## config.mk

```make
export PLATFORM = ihp-sg13g2
export DESIGN_NAME = fifo_wr_arbiter_flat
export DESIGN_NICKNAME = d
export VERILOG_FILES = /design/src/rtl/fifo_wr_arbiter_if.sv /design/src/rtl/fifo_wr_arbiter.sv /design/src/flat_wrapper.sv
export SDC_FILE = /design/constraint.sdc
export NUM_CORES = 1
export LEC_CHECK = 0
export BUFFER_PORTS_ARGS = -buffer_cell sg13g2_buf_2
export CORE_UTILIZATION = 56
export DETAILED_ROUTE_END_ITERATION = 12
export PLACE_DENSITY = 0.92
export SKIP_CTS_REPAIR_TIMING = 1
export SLEW_MARGIN = 20
export SYNTH_ARGS = -nofsm -noshare
export SYNTH_HDL_FRONTEND = slang
export SYNTH_SLANG_ARGS = --single-unit
```

## constraint.sdc

```tcl
create_clock -name clk -period 3.6 [get_ports clk]
set_clock_uncertainty 0.1 [all_clocks]
set_input_delay 0.72 -clock clk [delete_from_list [all_inputs] [get_ports clk]]
set_output_delay 0.72 -clock clk [all_outputs]
set_load 0.005 [all_outputs]
```

## src/rtl/fifo_wr_arbiter_if.sv

```systemverilog
`default_nettype none
// ============================================================================
// Module   : fifo_wr_arbiter_if
// Brief    : Producer/FIFO write-port bundle shared by the arbiter and its peers.
//            fifo_wdata width grows by ID_WIDTH when FIFO_ARB_TAG_EN is defined.
// Revision : 1.0 - initial release
// ============================================================================
interface fifo_wr_arbiter_if #(
    parameter int NUM_REQ    = 4,
    parameter int DATA_WIDTH = 8,
    parameter int ID_WIDTH   = $clog2(NUM_REQ)
);
`ifdef FIFO_ARB_TAG_EN
    localparam int FW = DATA_WIDTH + ID_WIDTH;
`else
    localparam int FW = DATA_WIDTH;
`endif

    logic [NUM_REQ-1:0]            req;
    logic [NUM_REQ*DATA_WIDTH-1:0] req_data;
    logic [NUM_REQ-1:0]            gnt;
    logic                          fifo_full;
    logic                          fifo_wr_en;
    logic [FW-1:0]                 fifo_wdata;
    logic [ID_WIDTH-1:0]           owner;
    logic                          locked;

    // Arbiter side
    modport master (
        input  req, req_data, fifo_full,
        output gnt, fifo_wr_en, fifo_wdata, owner, locked
    );

    // Producers / FIFO side
    modport slave (
        output req, req_data, fifo_full,
        input  gnt, fifo_wr_en, fifo_wdata, owner, locked
    );
endinterface
`default_nettype wire

```

## src/rtl/fifo_wr_arbiter.sv

```systemverilog
`default_nettype none
// ============================================================================
// Module   : fifo_wr_arbiter
// Brief    : Round-robin, burst-locking arbiter for a single FIFO write port.
//            Define FIFO_ARB_TAG_EN to prefix each word with its source index.
// Revision : 1.0 - initial release
// ============================================================================
module fifo_wr_arbiter #(
    parameter int NUM_REQ    = 4,
    parameter int DATA_WIDTH = 8,
    parameter int MAX_BURST  = 4,
    parameter int ID_WIDTH   = $clog2(NUM_REQ)
) (
    input  wire logic          clk,
    input  wire logic          rst,
    fifo_wr_arbiter_if.master  bus
);
    localparam int                  c_cnt_w   = $clog2(MAX_BURST + 1);
    localparam logic [c_cnt_w-1:0]  c_max_cnt = c_cnt_w'(MAX_BURST);
    localparam logic [c_cnt_w-1:0]  c_one_cnt = c_cnt_w'(1);
    localparam logic [ID_WIDTH-1:0] c_last_id = ID_WIDTH'(NUM_REQ - 1);

    typedef enum logic [0:0] {
        ST_IDLE = 1'b0,
        ST_LOCK = 1'b1
    } state_t;

    state_t              state_q, state_d;
    logic [ID_WIDTH-1:0] rr_last_q, rr_last_d;
    logic [ID_WIDTH-1:0] owner_q, owner_d;
    logic [c_cnt_w-1:0]  cnt_q, cnt_d;

    logic [NUM_REQ-1:0]    w_gnt;
    logic [ID_WIDTH-1:0]   w_sel;
    logic [ID_WIDTH-1:0]   w_pick;
    logic [ID_WIDTH-1:0]   w_idx;
    logic                  w_found;
    logic [DATA_WIDTH-1:0] w_word;

    always_comb begin
        state_d   = state_q;
        rr_last_d = rr_last_q;
        owner_d   = owner_q;
        cnt_d     = cnt_q;
        w_gnt     = '0;
        w_sel     = owner_q;
        w_pick    = rr_last_q;
        w_idx     = '0;
        w_found   = 1'b0;

        // First requester strictly after the last winner, wrapping around
        for (int k = 0; k < NUM_REQ; k++) begin
            w_idx = ID_WIDTH'((int'(rr_last_q) + 1 + k) % NUM_REQ);
            if (!w_found && bus.req[w_idx]) begin
                w_found = 1'b1;
                w_pick  = w_idx;
            end
        end

        if (!rst) begin
            case (state_q)
                ST_IDLE: begin
                    if (w_found && !bus.fifo_full) begin
                        w_gnt[w_pick] = 1'b1;
                        w_sel         = w_pick;
                        owner_d       = w_pick;
                        rr_last_d     = w_pick;
                        cnt_d         = c_one_cnt;
                        state_d       = (MAX_BURST > 1) ? ST_LOCK : ST_IDLE;
                    end
                end
                ST_LOCK: begin
                    // Burst end or owner withdrawal costs one bubble cycle
                    if (!bus.req[owner_q] || (cnt_q == c_max_cnt)) begin
                        state_d = ST_IDLE;
                        cnt_d   = '0;
                    end else if (!bus.fifo_full) begin
                        w_gnt[owner_q] = 1'b1;
                        cnt_d          = cnt_q + 1'b1;
                    end
                end
                default: state_d = ST_IDLE;
            endcase
        end
    end

    always_ff @(posedge clk) begin
        if (rst) begin
            state_q   <= ST_IDLE;
            rr_last_q <= c_last_id;
            owner_q   <= '0;
            cnt_q     <= '0;
        end else begin
            state_q   <= state_d;
            rr_last_q <= rr_last_d;
            owner_q   <= owner_d;
            cnt_q     <= cnt_d;
        end
    end

    assign w_word = (|w_gnt) ? bus.req_data[int'(w_sel)*DATA_WIDTH +: DATA_WIDTH] : '0;

    assign bus.gnt        = w_gnt;
    assign bus.fifo_wr_en = |w_gnt;
`ifdef FIFO_ARB_TAG_EN
    assign bus.fifo_wdata = (|w_gnt) ? {w_sel, w_word} : '0;
`else
    assign bus.fifo_wdata = w_word;
`endif
    assign bus.owner      = owner_q;
    assign bus.locked     = (state_q == ST_LOCK);
endmodule
`default_nettype wire
```

## src/flat_wrapper.sv

```systemverilog
// flat-port wrapper written by rule: the top's interface ports become plain ports
module fifo_wr_arbiter_flat 
#(
    parameter int NUM_REQ    = 4,
    parameter int DATA_WIDTH = 8,
    parameter int MAX_BURST  = 4,
    parameter int ID_WIDTH   = $clog2(NUM_REQ)
)
  (clk, rst, bus_req, bus_req_data, bus_fifo_full, bus_gnt, bus_fifo_wr_en, bus_fifo_wdata, bus_owner, bus_locked);
  fifo_wr_arbiter_if #(.NUM_REQ(NUM_REQ), .DATA_WIDTH(DATA_WIDTH), .ID_WIDTH(ID_WIDTH)) bus_i ();
  input  wire logic clk;
  input  wire logic rst;
  input wire logic [$bits(bus_i.req)-1:0] bus_req;
  input wire logic [$bits(bus_i.req_data)-1:0] bus_req_data;
  input wire logic [$bits(bus_i.fifo_full)-1:0] bus_fifo_full;
  output wire logic [$bits(bus_i.gnt)-1:0] bus_gnt;
  output wire logic [$bits(bus_i.fifo_wr_en)-1:0] bus_fifo_wr_en;
  output wire logic [$bits(bus_i.fifo_wdata)-1:0] bus_fifo_wdata;
  output wire logic [$bits(bus_i.owner)-1:0] bus_owner;
  output wire logic [$bits(bus_i.locked)-1:0] bus_locked;
  assign bus_i.req = bus_req;
  assign bus_i.req_data = bus_req_data;
  assign bus_i.fifo_full = bus_fifo_full;
  assign bus_gnt = bus_i.gnt;
  assign bus_fifo_wr_en = bus_i.fifo_wr_en;
  assign bus_fifo_wdata = bus_i.fifo_wdata;
  assign bus_owner = bus_i.owner;
  assign bus_locked = bus_i.locked;
  fifo_wr_arbiter #(.NUM_REQ(NUM_REQ), .DATA_WIDTH(DATA_WIDTH), .MAX_BURST(MAX_BURST), .ID_WIDTH(ID_WIDTH)) u_core (.clk(clk), .rst(rst), .bus(bus_i));
endmodule
```

## Yosys cells after proc, flatten, opt, wreduce, memory -nomap -nowiden

Index checks and enable logic that the tools add are counted.

- Bitwise logic cells: 1
- Add/subtract/negate cells: 5
- Muxes and demuxes: 38
- Eq/ne operators: 3
- Order comparisons: 8
- Shifts and indexed selects: 1
- Reduce and logical (&&, ||, !) cells: 15

Operators by type and width:

| kind | number |
|---|---|
| 32-bit by 6-bit variable part select with 8-bit output | 1 |
| 2-bit by 3-bit < comparator with 1-bit output (second input constant) | 6 |
| 4-bit 2-to-1 mux | 4 |
| 2-bit 2-to-1 mux | 7 |
| 1-bit 2-to-1 mux | 13 |
| 1-bit binary-select mux with 2-bit select | 5 |
| 3-bit 2-to-1 mux | 3 |
| 8-bit 2-to-1 mux | 1 |
| 4-bit one-hot mux with 2 select lines | 1 |
| 1-bit logical AND | 6 |
| 3-bit one-hot mux with 2 select lines | 1 |
| 1-bit zero test | 5 |
| 2-bit by 1-bit adder with 2-bit output (second input constant) | 2 |
| 2-bit adder (second input constant) | 2 |
| 1-bit demux with 2-bit select | 2 |
| 2-bit by 1-bit greater-or-equal comparator with 1-bit output (second input constant) | 2 |
| 2-bit AND reduction | 2 |
| 4-bit OR reduction | 1 |
| 3-bit by 1-bit adder with 3-bit output (second input constant) | 1 |
| 3-bit == test (second input constant) | 1 |
| 3-bit != test (second input constant) | 1 |
| 2-bit by 1-bit != test with 1-bit output (second input constant) | 1 |
| 1-bit one-hot mux with 2 select lines | 1 |
| 1-bit logical OR | 1 |
| 1-bit NOT | 1 |

- Input port bits: 39
- Logic and storage cells: 75
- Flip-flop bits (word level): 8

## Depth between registers and ports, before layout

Gate-level depths: netlist of run 1.

- Depth after elaboration: 22
- Depth in mapped cells: 8
- Gate-level depth less buffers: 5

## Least setup slack after synthesis of run 1

Ideal clock, no wire load.

- Path kind: input to output
- Start point: input bus_req[0]
- End point: output bus_fifo_wdata[0]
- Arrival: 1.559 ns
- Path slack: 1.221 ns
- Required time: 2.780 ns
- Buffers on the path: 2
- Stages: 7
- Path through: or4_1 -> nand2_2 -> or4_1 -> buf_4 -> buf_4 -> a221oi_1 -> a221oi_1

- Longest elaborated chain between the ends: 21
- Elaborated cells on any way between the ends: 42
- Those cells by class: 2 x order compare; 1 x shift; 28 x mux; 11 x reduce/logical

RTL lines:

| element | RTL line | source |
|---|---|---|
| from (decl) | flat_wrapper.sv:13 | `input wire logic [$bits(bus_i.req)-1:0] bus_req;` |
| 1-bit binary-select mux with 2-bit select | fifo_wr_arbiter.sv:54 | `if (!w_found && bus.req[w_idx]) begin` |
| 1-bit 2-to-1 mux (implied by the code) | fifo_wr_arbiter.sv:54 |  |
| 1-bit 2-to-1 mux | fifo_wr_arbiter.sv:54 |  |
| 1-bit zero test | fifo_wr_arbiter.sv:54 |  |
| 1-bit logical AND | fifo_wr_arbiter.sv:54 |  |
| 1-bit 2-to-1 mux | fifo_wr_arbiter.sv:54 |  |
| 1-bit zero test | fifo_wr_arbiter.sv:54 |  |
| 1-bit logical AND | fifo_wr_arbiter.sv:54 |  |
| [5 not listed] | -- |  |
| 1-bit logical AND (implied by the code) | fifo_wr_arbiter.sv:64 | `w_gnt[w_pick] = 1'b1;` |
| 1-bit 2-to-1 mux (implied by the code) | fifo_wr_arbiter.sv:64 |  |
| 1-bit demux with 2-bit select | fifo_wr_arbiter.sv:64 |  |
| 4-bit 2-to-1 mux | fifo_wr_arbiter.sv:63 | `if (w_found && !bus.fifo_full) begin` |
| 4-bit one-hot mux with 2 select lines | fifo_wr_arbiter.sv:61 | `case (state_q)` |
| 4-bit 2-to-1 mux | fifo_wr_arbiter.sv:60 | `if (!rst) begin` |
| 4-bit OR reduction | fifo_wr_arbiter.sv:101 | `assign w_word = (\|w_gnt) ? bus.req_data[int'(w_sel)*DATA_WIDTH +: DATA_WIDTH] : '0;` |
| 8-bit 2-to-1 mux (*) | fifo_wr_arbiter.sv:101 |  |
| to (decl) | flat_wrapper.sv:18 | `output wire logic [$bits(bus_i.fifo_wdata)-1:0] bus_fifo_wdata;` |

Every way passes the cells marked *; elsewhere a longest branch is shown, timed or not. The select of a mux whose other input is x is not followed.

## Final worst setup path of run 1

- Start point: input bus_req[0]
- End point: output bus_fifo_wdata[5]

The elaborated chain is that of the path after synthesis.

==> results by group, run 1 <==
CTS
  – CTS tree: built
  – Number of buffers created by CTS: 3
  – Later-pin clock latency in the skew report: 150 ps
  – Maximum level of the CTS H-tree: 1
  – Clock sink total: 8
  – Buffer cell driving the clock tree root: buf_2
  – Clock-pin slew reported for the worst setup and hold paths after clock tree synthesis: 40 ps
  – Buffer levels on the longest clock path: 2

Global route
  – Number of global-route vias before repair: 1,458
  – Total congestion overflow after global routing: 0
  – Global router's overall resource usage: 0.0841
  – Maximum number of pins on one net before global-route repair: 9
  – Antenna violations before repair: 0
  – Global-route wire length before repair: between 8 and 9 mm

Power
  – Leakage power: 78.6 nW
  – Worst supply voltage drop on vdd: 1.27 mV
  – PwrDens: 106 nW/um^2

Die
  – Area of the die: 9550 um^2
  – Width of the chip: 97.7 um
  – Well Taps: 0
  – Initial cell density of the core: 0.584
  – Y dimension of the die: 97.7 um
  – Site row count: 16
  – IO Pins: 55
  – Core area: 3770 um^2

Yosys
  – Gate count after technology mapping: roughly 180
  – Post-synthesis cell type count: 31
  – Yosys warning count: 1
  – Synth Flop Type: dfrbpq_1
  – Cell accounting for the most synthesized area: dfrbpq_1
  – Total of flip-flops plus latches after synthesis: 8
  – Synth top area cells: dfrbpq_1 18%, nor2b_1 11%, a221oi_1 11%
  – Average size of a mapped cell: roughly 12 um^2
  – Sequential fraction of the synthesis area: 0.178
  – Portion of synthesized cell area occupied by the leading cell type: 0.178
  – Cell area after technology mapping: 2200 um^2

Detailed routing
  – Number of nets with antenna violations after routing: 0
  – Metal2 WL: approximately 2.9 mm
  – Detailed-router iteration count before antenna repair: 4
  – Via-per-instance ratio: 6.12
  – DRC marker count from the first detailed-route iteration: 85
  – DRC viols: 0
  – Via total after detailed routing: 1,517
  – WL per Instance: 22.3 um
  – Routed Metal3 length: 2.40 mm
  – Routed wire length: 5.52 mm
  – Metal4 Wirelength: approximately 210 um

STA
  – Setup TNS: 0 ps
  – Relative slew margins: 0.837
  – Unrepaired setup endpoints after global routing: false
  – Final Max Tran Viols: 0
  – Number of failing setup endpoints in the final timing report: 0
  – Final Hold Viols: 0
  – Fraction of the cycle the final worst path needs: 0.819
  – Minimum period implied by the final worst setup slack: 2950 ps
  – Max-fanout violation count: 0
  – Worst slew pin tran: 408 ps
  – Fmax: 0.339 GHz

Placed design
  – Placed cell area: 2680 um^2
  – Estimated wirelength of the detail-placed design: 4.62 mm
  – Number of cells after detailed placement: 245
  – Final RePlAce weighted congestion: 0.585
  – Count of input and output buffers: 54

Setup path
  – Required arrival time at the worst endpoint: 2780 ps
  – Sort of element at the start of the critical path: primary input
  – Arrival time reported for the critical path endpoint: about 2100 ps
  – Type of element capturing the critical path: output pin
  – Crit Path Max Fanout: 8
  – Type of the worst setup path: in2out

Status
  – Result of the run: finished clean

Cells and area
  – Final design instance area without fill: 2710 um^2
  – Top library cells by usage in the layout, fill and taps aside: 57 x buf_2, 26 x nor2b_1, 24 x o21ai_1
  – Most common cell after layout, fill and taps aside: buf_2
  – Synth-to-layout area growth: 22.9%
  – Net total in the final layout: 289
  – Ratio of cells with drive above 1 in the final layout: 0.258
  – Final core utilization: 0.717
  – Final cell count without fillers: between 200 and 250
  – Number of antenna diodes: 0

Worst hold path
  – Class of the tightest hold or removal check: reg2reg

Flow run
  – Max-cap check violation count: 0
[sequential cells by signal, summed over array words and instances, names as in the netlist]
name / cells
u_core.bus.owner: 2
u_core.bus.locked: 1
u_core.cnt_q: 3
u_core.rr_last_q: 2
[area by class of cell]
class | count | area [um^2]
Sequential cell | 8 | 392
Fill cell | 211 | 1070
Clock buffer | 3 | 27.2
Multi-Input combinational cell | 152 | 1590
Tie cell | 8 | 58.1
Timing Repair Buffer | 70 | 606
Inverter | 7 | 38.1
[through the flow]
stage          hold WS [ps]  setup slack (ps)  total power, W
2_1_floorplan           209              1220        0.000214
4_1_cts                 263               677        0.000286
6_report                268               652        0.000287
3_3_place_gp            244               733        0.000250
5_1_grt                 302               534        0.000305
3_5_place_dp            249               680        0.000252
[worst max-delay path, cell delays in order]
cell	delay, ps
buf_2	80
or4_1	290
a21oi_2	170
buf_1	140
buf_1	160
buf_1	190
o21ai_1	90
a221oi_1	160
buf_2	120
[metal layers]
metal   part of all wire  vias up  track usage
Metal3              0.43       50        0.123
Metal5                 0        -            0
Metal1                 -      800            -
Metal4             0.038        0            0
Metal2              0.53      667        0.227
[synthesized netlist by cell type, types with 3 or more instances]
library cell / instances
nor2b_1: 26
o21ai_1: 24
a221oi_1: 16
a21oi_1: 9
a22oi_1: 9
nand2b_1: 9
dfrbpq_1: 8
nor4_1: 8
inv_1: 7
nor2_1: 7
nand2_1: 6
buf_2: 5
mux2_1: 5
nor3_1: 5
or2_1: 5
and2_1: 4
buf_1: 4
buf_4: 4
nand3_1: 4
a21o_1: 3
[final timing paths]
check	startpoint	end	slack [ps]	cells past startpoint
worst min register to register	u_core.cnt_q[2]	u_core.cnt_q[2]	270	2
worst min-delay path	u_core.cnt_q[2]	u_core.cnt_q[2]	270	2
worst max register to register	u_core.bus.owner[1]	u_core.cnt_q[2]	2350	5
worst max-delay path	bus_req[0]	bus_fifo_wdata[5]	650	9
[cells by family after synthesis]
kind of cell | share of synthesized area
mux | 0.0412
flops | 0.178
compound gates | 0.310
xor+xnor | 0.00659
other cells | 0.00330
simple gates | 0.362
buf+inv | 0.0989
[report_power, final]
part	internal, W	switching, W
registers	0.000126	0.00000628
clock network	0.0000164	0.0000174
logic	0.0000557	0.0000649
total	0.000198	0.0000885
Note: power is estimated with default switching activity, not from simulation.
==> run 2: changes to the inputs <==
--- a/config.mk
+++ b/config.mk
@@ -6,9 +6,9 @@
 export NUM_CORES = 1
 export LEC_CHECK = 0
 export BUFFER_PORTS_ARGS = -buffer_cell sg13g2_buf_2
-export CORE_UTILIZATION = 56
+export CORE_UTILIZATION = 47
 export DETAILED_ROUTE_END_ITERATION = 12
-export PLACE_DENSITY = 0.92
+export PLACE_DENSITY = 0.82
 export SKIP_CTS_REPAIR_TIMING = 1
 export SLEW_MARGIN = 20
 export SYNTH_ARGS = -nofsm -noshare
==> constraint.sdc (replaced) <==
create_clock -name clk -period 2.35 [get_ports clk]
set_clock_uncertainty 0.1 [all_clocks]
set_input_delay 0.47 -clock clk [delete_from_list [all_inputs] [get_ports clk]]
set_output_delay 0.47 -clock clk [all_outputs]
set_load 0.005 [all_outputs]
==> results by group, run 2 (synthesis gave the netlist of run 1 again) <==
Detailed routing
  – Via total after detailed routing: approximately 1.5k
  – DRC viols: 0
  – WL per Instance: 21.8 um
  – Detailed-router iteration count before antenna repair: 4
  – Number of nets with antenna violations after routing: 0
  – DRC marker count from the first detailed-route iteration: 76
  – Routed wire length: 5.53 mm
  – Via-per-instance ratio: between 5 and 6

Cells and area
  – Multi-input gate area: 1590 um^2
  – Number of filler instances in the final layout: 256
  – Synth-to-layout area growth: 25.9%
  – Biggest register: u_core.cnt_q
  – Number of antenna diodes: 0
  – Most common cell after layout, fill and taps aside: buf_2
  – Ratio of cells with drive above 1 in the final layout: 0.268
  – Top library cells by usage in the layout, fill and taps aside: 60 x buf_2, 26 x nor2b_1, 24 x o21ai_1
  – Flip-flop count of the largest register after layout: 3
  – Area taken by flip-flops and latches: approximately 390 um^2
  – Net total in the final layout: 295

STA
  – Setup TNS: 0 ps
  – Minimum period implied by the final worst setup slack: 2210 ps
  – Fraction of the cycle the final worst path needs: 0.939
  – Max-fanout violation count: 0
  – Final Max Tran Viols: 0
  – Minimum setup slack in the final design: 144 ps
  – Relative slew margins: 0.852
  – Number of failing setup endpoints in the final timing report: 0
  – Final Hold Viols: 0
  – Worst slew pin tran: 372 ps
  – Unrepaired setup endpoints after global routing: false
  – Fmax: 0.453 GHz

CTS
  – Later-pin clock latency in the skew report: about 160 ps
  – Clock sink total: 8
  – Buffer levels on the longest clock path: 2
  – Maximum level of the CTS H-tree: 1
  – Clock-pin slew reported for the worst setup and hold paths after clock tree synthesis: around 40 ps
  – Buffer cell driving the clock tree root: buf_2
  – CTS tree: built
  – Number of buffers created by CTS: 3

Setup path
  – Arrival time reported for the critical path endpoint: 1640 ps
  – Required arrival time at the worst endpoint: ~1800 ps
  – Sort of element at the start of the critical path: primary input
  – Crit Path Max Fanout: 8
  – Type of element capturing the critical path: output pin
  – Type of the worst setup path: in2out
  – Number of cells traversed by the worst register-to-register path: 7
  – R2R setup slack: 1030 ps
  – Capture point of the worst reg-to-reg path: u_core.rr_last_q[0]
  – Launch point of the worst reg-to-reg path: u_core.rr_last_q[0]

Placed design
  – Estimated wirelength of the detail-placed design: 4.60 mm
  – Worst Setup Slack post-DPL: approximately 150 ps
  – Final RePlAce weighted congestion: 0.509
  – Count of input and output buffers: 54

Die
  – Well Taps: 0
  – Initial cell density of the core: 0.503
  – Site row count: 17
  – IO Pins: 55
  – Core area: 4380 um^2
  – Area of the die: 10,700 um^2
  – Width of the chip: 103 um
  – Y dimension of the die: slightly above 100 um

Worst hold path
  – Worst-case hold path end point: u_core.cnt_q[2]
  – Hold_sp: u_core.cnt_q[2]
  – Class of the tightest hold or removal check: reg2reg
  – Hold path depth: 2

Flow run
  – Max-cap check violation count: 0

Global route
  – Maximum number of pins on one net before global-route repair: 9
  – Number of global-route vias before repair: 1,473
  – Total congestion overflow after global routing: 0
  – Global-route wire length before repair: 8.57 mm
  – Global router's overall resource usage: 0.0705
  – Antenna violations before repair: 0

Power
  – Comb power frac: 0.425
  – Switching power: 0.000141 W
  – PwrDens: 162 nW/um^2
  – Worst supply voltage drop on vdd: 1.86 mV
  – Part of the power in registers: 0.450
  – Power consumption: 0.000449 W
  – Net switching fraction of the power: 0.313
  – Leakage power: 114 nW
  – Power share of the clock group: 0.125
  – Int Pwr: between 0.0003 and 0.0004 W

Status
  – Result of the run: finished clean
run 2: cell types whose count changed in the layout (fill, tap and decap cells not counted), sizes merged:
| cell | delta |
|---|---|
| buf | +6 |
run 2: worst max-delay path, cell delays in order:
cell and delay, ps:
buf_2 80, or4_1 290, a21oi_2 120, buf_1 150, buf_1 180, nor2b_1 60
a22oi_1 90, a221oi_1 100, buf_2 110
run 2: cell type report:
cell class,count,area share
Multi-Input combinational cell,152,0.572
Clock buffer,3,0.00982
Tie cell,8,0.0209
Sequential cell,8,0.141
Inverter,7,0.0137
Timing Repair Buffer,76,0.242
run 2: metal layers:
layer,share of wire,GRT usage,wire [um]
Metal3,0.45,0.111,2500
Metal4,0.022,0,124
Metal2,0.53,0.179,2910
Metal5,0,0,0
run 2: worst max-delay path by stage:
| stage | startpoint | to | cells past startpoint |
|---|---|---|---|
| detailed placement | bus_req[0] | bus_fifo_wdata[1] | 8 |
| CTS | bus_req[0] | bus_fifo_wdata[1] | 8 |
| floorplan | bus_req[0] | bus_fifo_wdata[0] | 7 |
| global route | bus_req[1] | bus_fifo_wdata[1] | 8 |
| global placement | bus_req[0] | bus_fifo_wdata[5] | 8 |
| finish | bus_req[0] | bus_fifo_wdata[4] | 9 |
run 2: power by group through the flow:
| stage | Combinational, W | Clock [W] | Sequential (W) |
|---|---|---|---|
| 2_1_floorplan | 0.000128 | 0 | 0.000200 |
| 3_3_place_gp | 0.000187 | 0 | 0.000204 |
| 3_5_place_dp | 0.000188 | 0 | 0.000204 |
| 4_1_cts | 0.000189 | 0.0000567 | 0.000202 |
| 5_1_grt | 0.000210 | 0.0000631 | 0.000203 |
| 6_report | 0.000191 | 0.0000561 | 0.000202 |
run 2: per-stage QoR:
step	instance area, um^2	utilization	std cells	hold WS, ps
after floorplan	2250	-	190	209
after global placement	2750	0.627	251	243
after detailed placement	2750	0.627	251	246
after CTS	2770	0.633	254	259
after global routing	2770	0.633	254	287
final	2770	0.633	254	260
==> run 3: changes to the inputs <==
--- a/config.mk
+++ b/config.mk
@@ -8,7 +8,9 @@
 export BUFFER_PORTS_ARGS = -buffer_cell sg13g2_buf_2
 export CORE_UTILIZATION = 47
 export DETAILED_ROUTE_END_ITERATION = 12
+export GPL_TIMING_DRIVEN = 0
 export PLACE_DENSITY = 0.82
+export SETUP_SLACK_MARGIN = 0.15
 export SKIP_CTS_REPAIR_TIMING = 1
 export SLEW_MARGIN = 20
 export SYNTH_ARGS = -nofsm -noshare
==> results by group, run 3 (synthesis gave the netlist of run 1 again) <==
Status
  – Result of the run: finished clean

Setup path
  – Required arrival time at the worst endpoint: 1780 ps
  – Launch point of the worst reg-to-reg path: u_core.bus.owner[1]
  – Crit path from: bus_req[0]
  – Type of element capturing the critical path: output pin
  – Largest incremental delay on the critical path: around 230 ps
  – Sort of element at the start of the critical path: primary input
  – R2R setup slack: 1000 ps
  – Capture point of the worst reg-to-reg path: u_core.cnt_q[2]
  – Type of the worst setup path: in2out
  – Endpoint of the most critical setup path: bus_fifo_wdata[1]
  – Number of cells traversed by the worst register-to-register path: 6
  – List of cells traversed by the critical path: buf_16 > or4_1 > buf_2 > a21oi_2 > buf_2 > buf_8 > nor2b_1 > a221oi_1 > a221oi_1 > buf_2
  – Crit-path slowest cell: or4_1
  – Cell type with the highest occurrence count on the critical path: buf_2
  – Crit Path Max Fanout: 5
  – Arrival time reported for the critical path endpoint: 1630 ps

STA
  – Fraction of the cycle the final worst path needs: 0.938
  – Minimum setup slack in the final design: 146 ps
  – Final Hold Viols: 0
  – Minimum period implied by the final worst setup slack: roughly 2200 ps
  – Number of failing setup endpoints in the final timing report: 0
  – Fmax: around 0.45 GHz
  – Final Max Tran Viols: 0
  – Relative slew margins: 0.885
  – Worst slew pin tran: between 200 and 300 ps
  – Post-route worst hold slack: about 260 ps
  – Max-fanout violation count: 0
  – Unrepaired setup endpoints after global routing: true

Power
  – Part of the power in registers: 0.406
  – Power share of the clock group: 0.106
  – Comb power frac: 0.488
  – Net switching fraction of the power: 0.305
  – Switching power: 0.000149 W
  – Int Pwr: 0.000340 W
  – Leakage power: 95.5 nW
  – Worst supply voltage drop on vdd: 1.40 mV
  – PwrDens: 154 nW/um^2

Die
  – IO Pins: 55
  – Well Taps: 0
  – Y dimension of the die: 103 um
  – Initial cell density of the core: 0.503
  – Area of the die: 10,700 um^2
  – Core area: 4380 um^2
  – Width of the chip: 103 um
  – Site row count: 17

CTS
  – Buffer cell driving the clock tree root: buf_2
  – Later-pin clock latency in the skew report: 150 ps
  – Clock sink total: 8
  – Clock-pin slew reported for the worst setup and hold paths after clock tree synthesis: ~40 ps
  – Buffer levels on the longest clock path: 2
  – CTS tree: built
  – Number of buffers created by CTS: 3
  – Maximum level of the CTS H-tree: 1

Cells and area
  – Flip-flop count of the largest register after layout: 3
  – Ratio of cells with drive above 1 in the final layout: 0.326
  – Number of antenna diodes: 0
  – Net total in the final layout: 314
  – Biggest register: u_core.cnt_q
  – Most common cell after layout, fill and taps aside: buf_2
  – Synth-to-layout area growth: 43.9%
  – Top library cells by usage in the layout, fill and taps aside: 64 x buf_2, 26 x nor2b_1, 24 x o21ai_1

Placed design
  – Worst Setup Slack post-DPL: -94.0 ps
  – Estimated wirelength of the detail-placed design: 4.95 mm
  – Final RePlAce weighted congestion: 0.509
  – Count of input and output buffers: 54

Detailed routing
  – Routed Metal3 length: 2.83 mm
  – WL per Instance: 23.3 um
  – Metal2 WL: 3.45 mm
  – Via total after detailed routing: about 1.6k
  – Metal4 Wirelength: 91 um
  – Routed wire length: 6.37 mm
  – DRC viols: 0
  – Detailed-router iteration count before antenna repair: 4
  – DRC marker count from the first detailed-route iteration: 81
  – Via-per-instance ratio: 6.01
  – Number of nets with antenna violations after routing: 0

Global route
  – Metal2 Usage GRT: 0.190
  – Total congestion overflow after global routing: 0
  – Metal4 demand-to-capacity share in global routing: 0
  – Busiest layer in global routing: Metal2
  – Global router's overall resource usage: 0.0761
  – Global-route wire length before repair: 9.41 mm
  – Antenna violations before repair: 0
  – Grt Metal3 use: 0.123
  – Number of global-route vias before repair: about 1.6k
  – Maximum number of pins on one net before global-route repair: 9

Flow run
  – Max-cap check violation count: 0

Worst hold path
  – Class of the tightest hold or removal check: reg2reg
## run 3: power groups by stage
stage	clock [W]	combinational (W)	sequential [W]
6_report	0.0000519	0.000239	0.000199
5_1_grt	0.0000603	0.000259	0.000199
4_1_cts	0.0000538	0.000204	0.000199
3_5_place_dp	0	0.000203	0.000201
3_3_place_gp	0	0.000193	0.000200
2_1_floorplan	0	0.000128	0.000200
## run 3: layer usage
metal   up-vias  share of wire
Metal1      852              -
Metal2      767           0.54
Metal3       23           0.44
Metal4        0          0.014
Metal5        -              0
## run 3: area by class of cell
type                    count  area, um^2
multi-input cells         152        1600
flip-flops and latches      8         392
plain buffers              15         189
fillers                   236        1210
repair buffers             80         862
inverters                   7        38.1
tie cells                   8        58.1
clock buffers               3        27.2
## run 3: worst min path at each step
stage / from / end / slack, ps / cells past startpoint
after floorplan: u_core.cnt_q[2] / u_core.cnt_q[2] / 210 / 2
after global placement: u_core.cnt_q[2] / u_core.cnt_q[2] / 240 / 2
after detailed placement: u_core.cnt_q[2] / u_core.cnt_q[2] / 240 / 2
after CTS: u_core.cnt_q[2] / u_core.cnt_q[2] / 260 / 2
after global routing: u_core.cnt_q[2] / u_core.cnt_q[2] / 290 / 2
final: u_core.cnt_q[2] / u_core.cnt_q[2] / 260 / 2
## run 3: per-stage QoR
step	std cells	utilization	power, W	TNS (ps)	instance area, um^2
2_1_floorplan	190	-	0.000328	0	2250
3_3_place_gp	244	0.626	0.000394	0	2740
3_5_place_dp	257	0.648	0.000404	-467	2840
4_1_cts	260	0.654	0.000456	-521	2860
5_1_grt	273	0.724	0.000519	0	3170
6_report	273	0.724	0.000489	0	3170
## run 3: worst max-delay path: cells and delay by family
family	cells	cell delay, ps
buffers and inverters	5	490
and+or+nand+nor	2	260
AOI/OAI and AO/OA	3	420
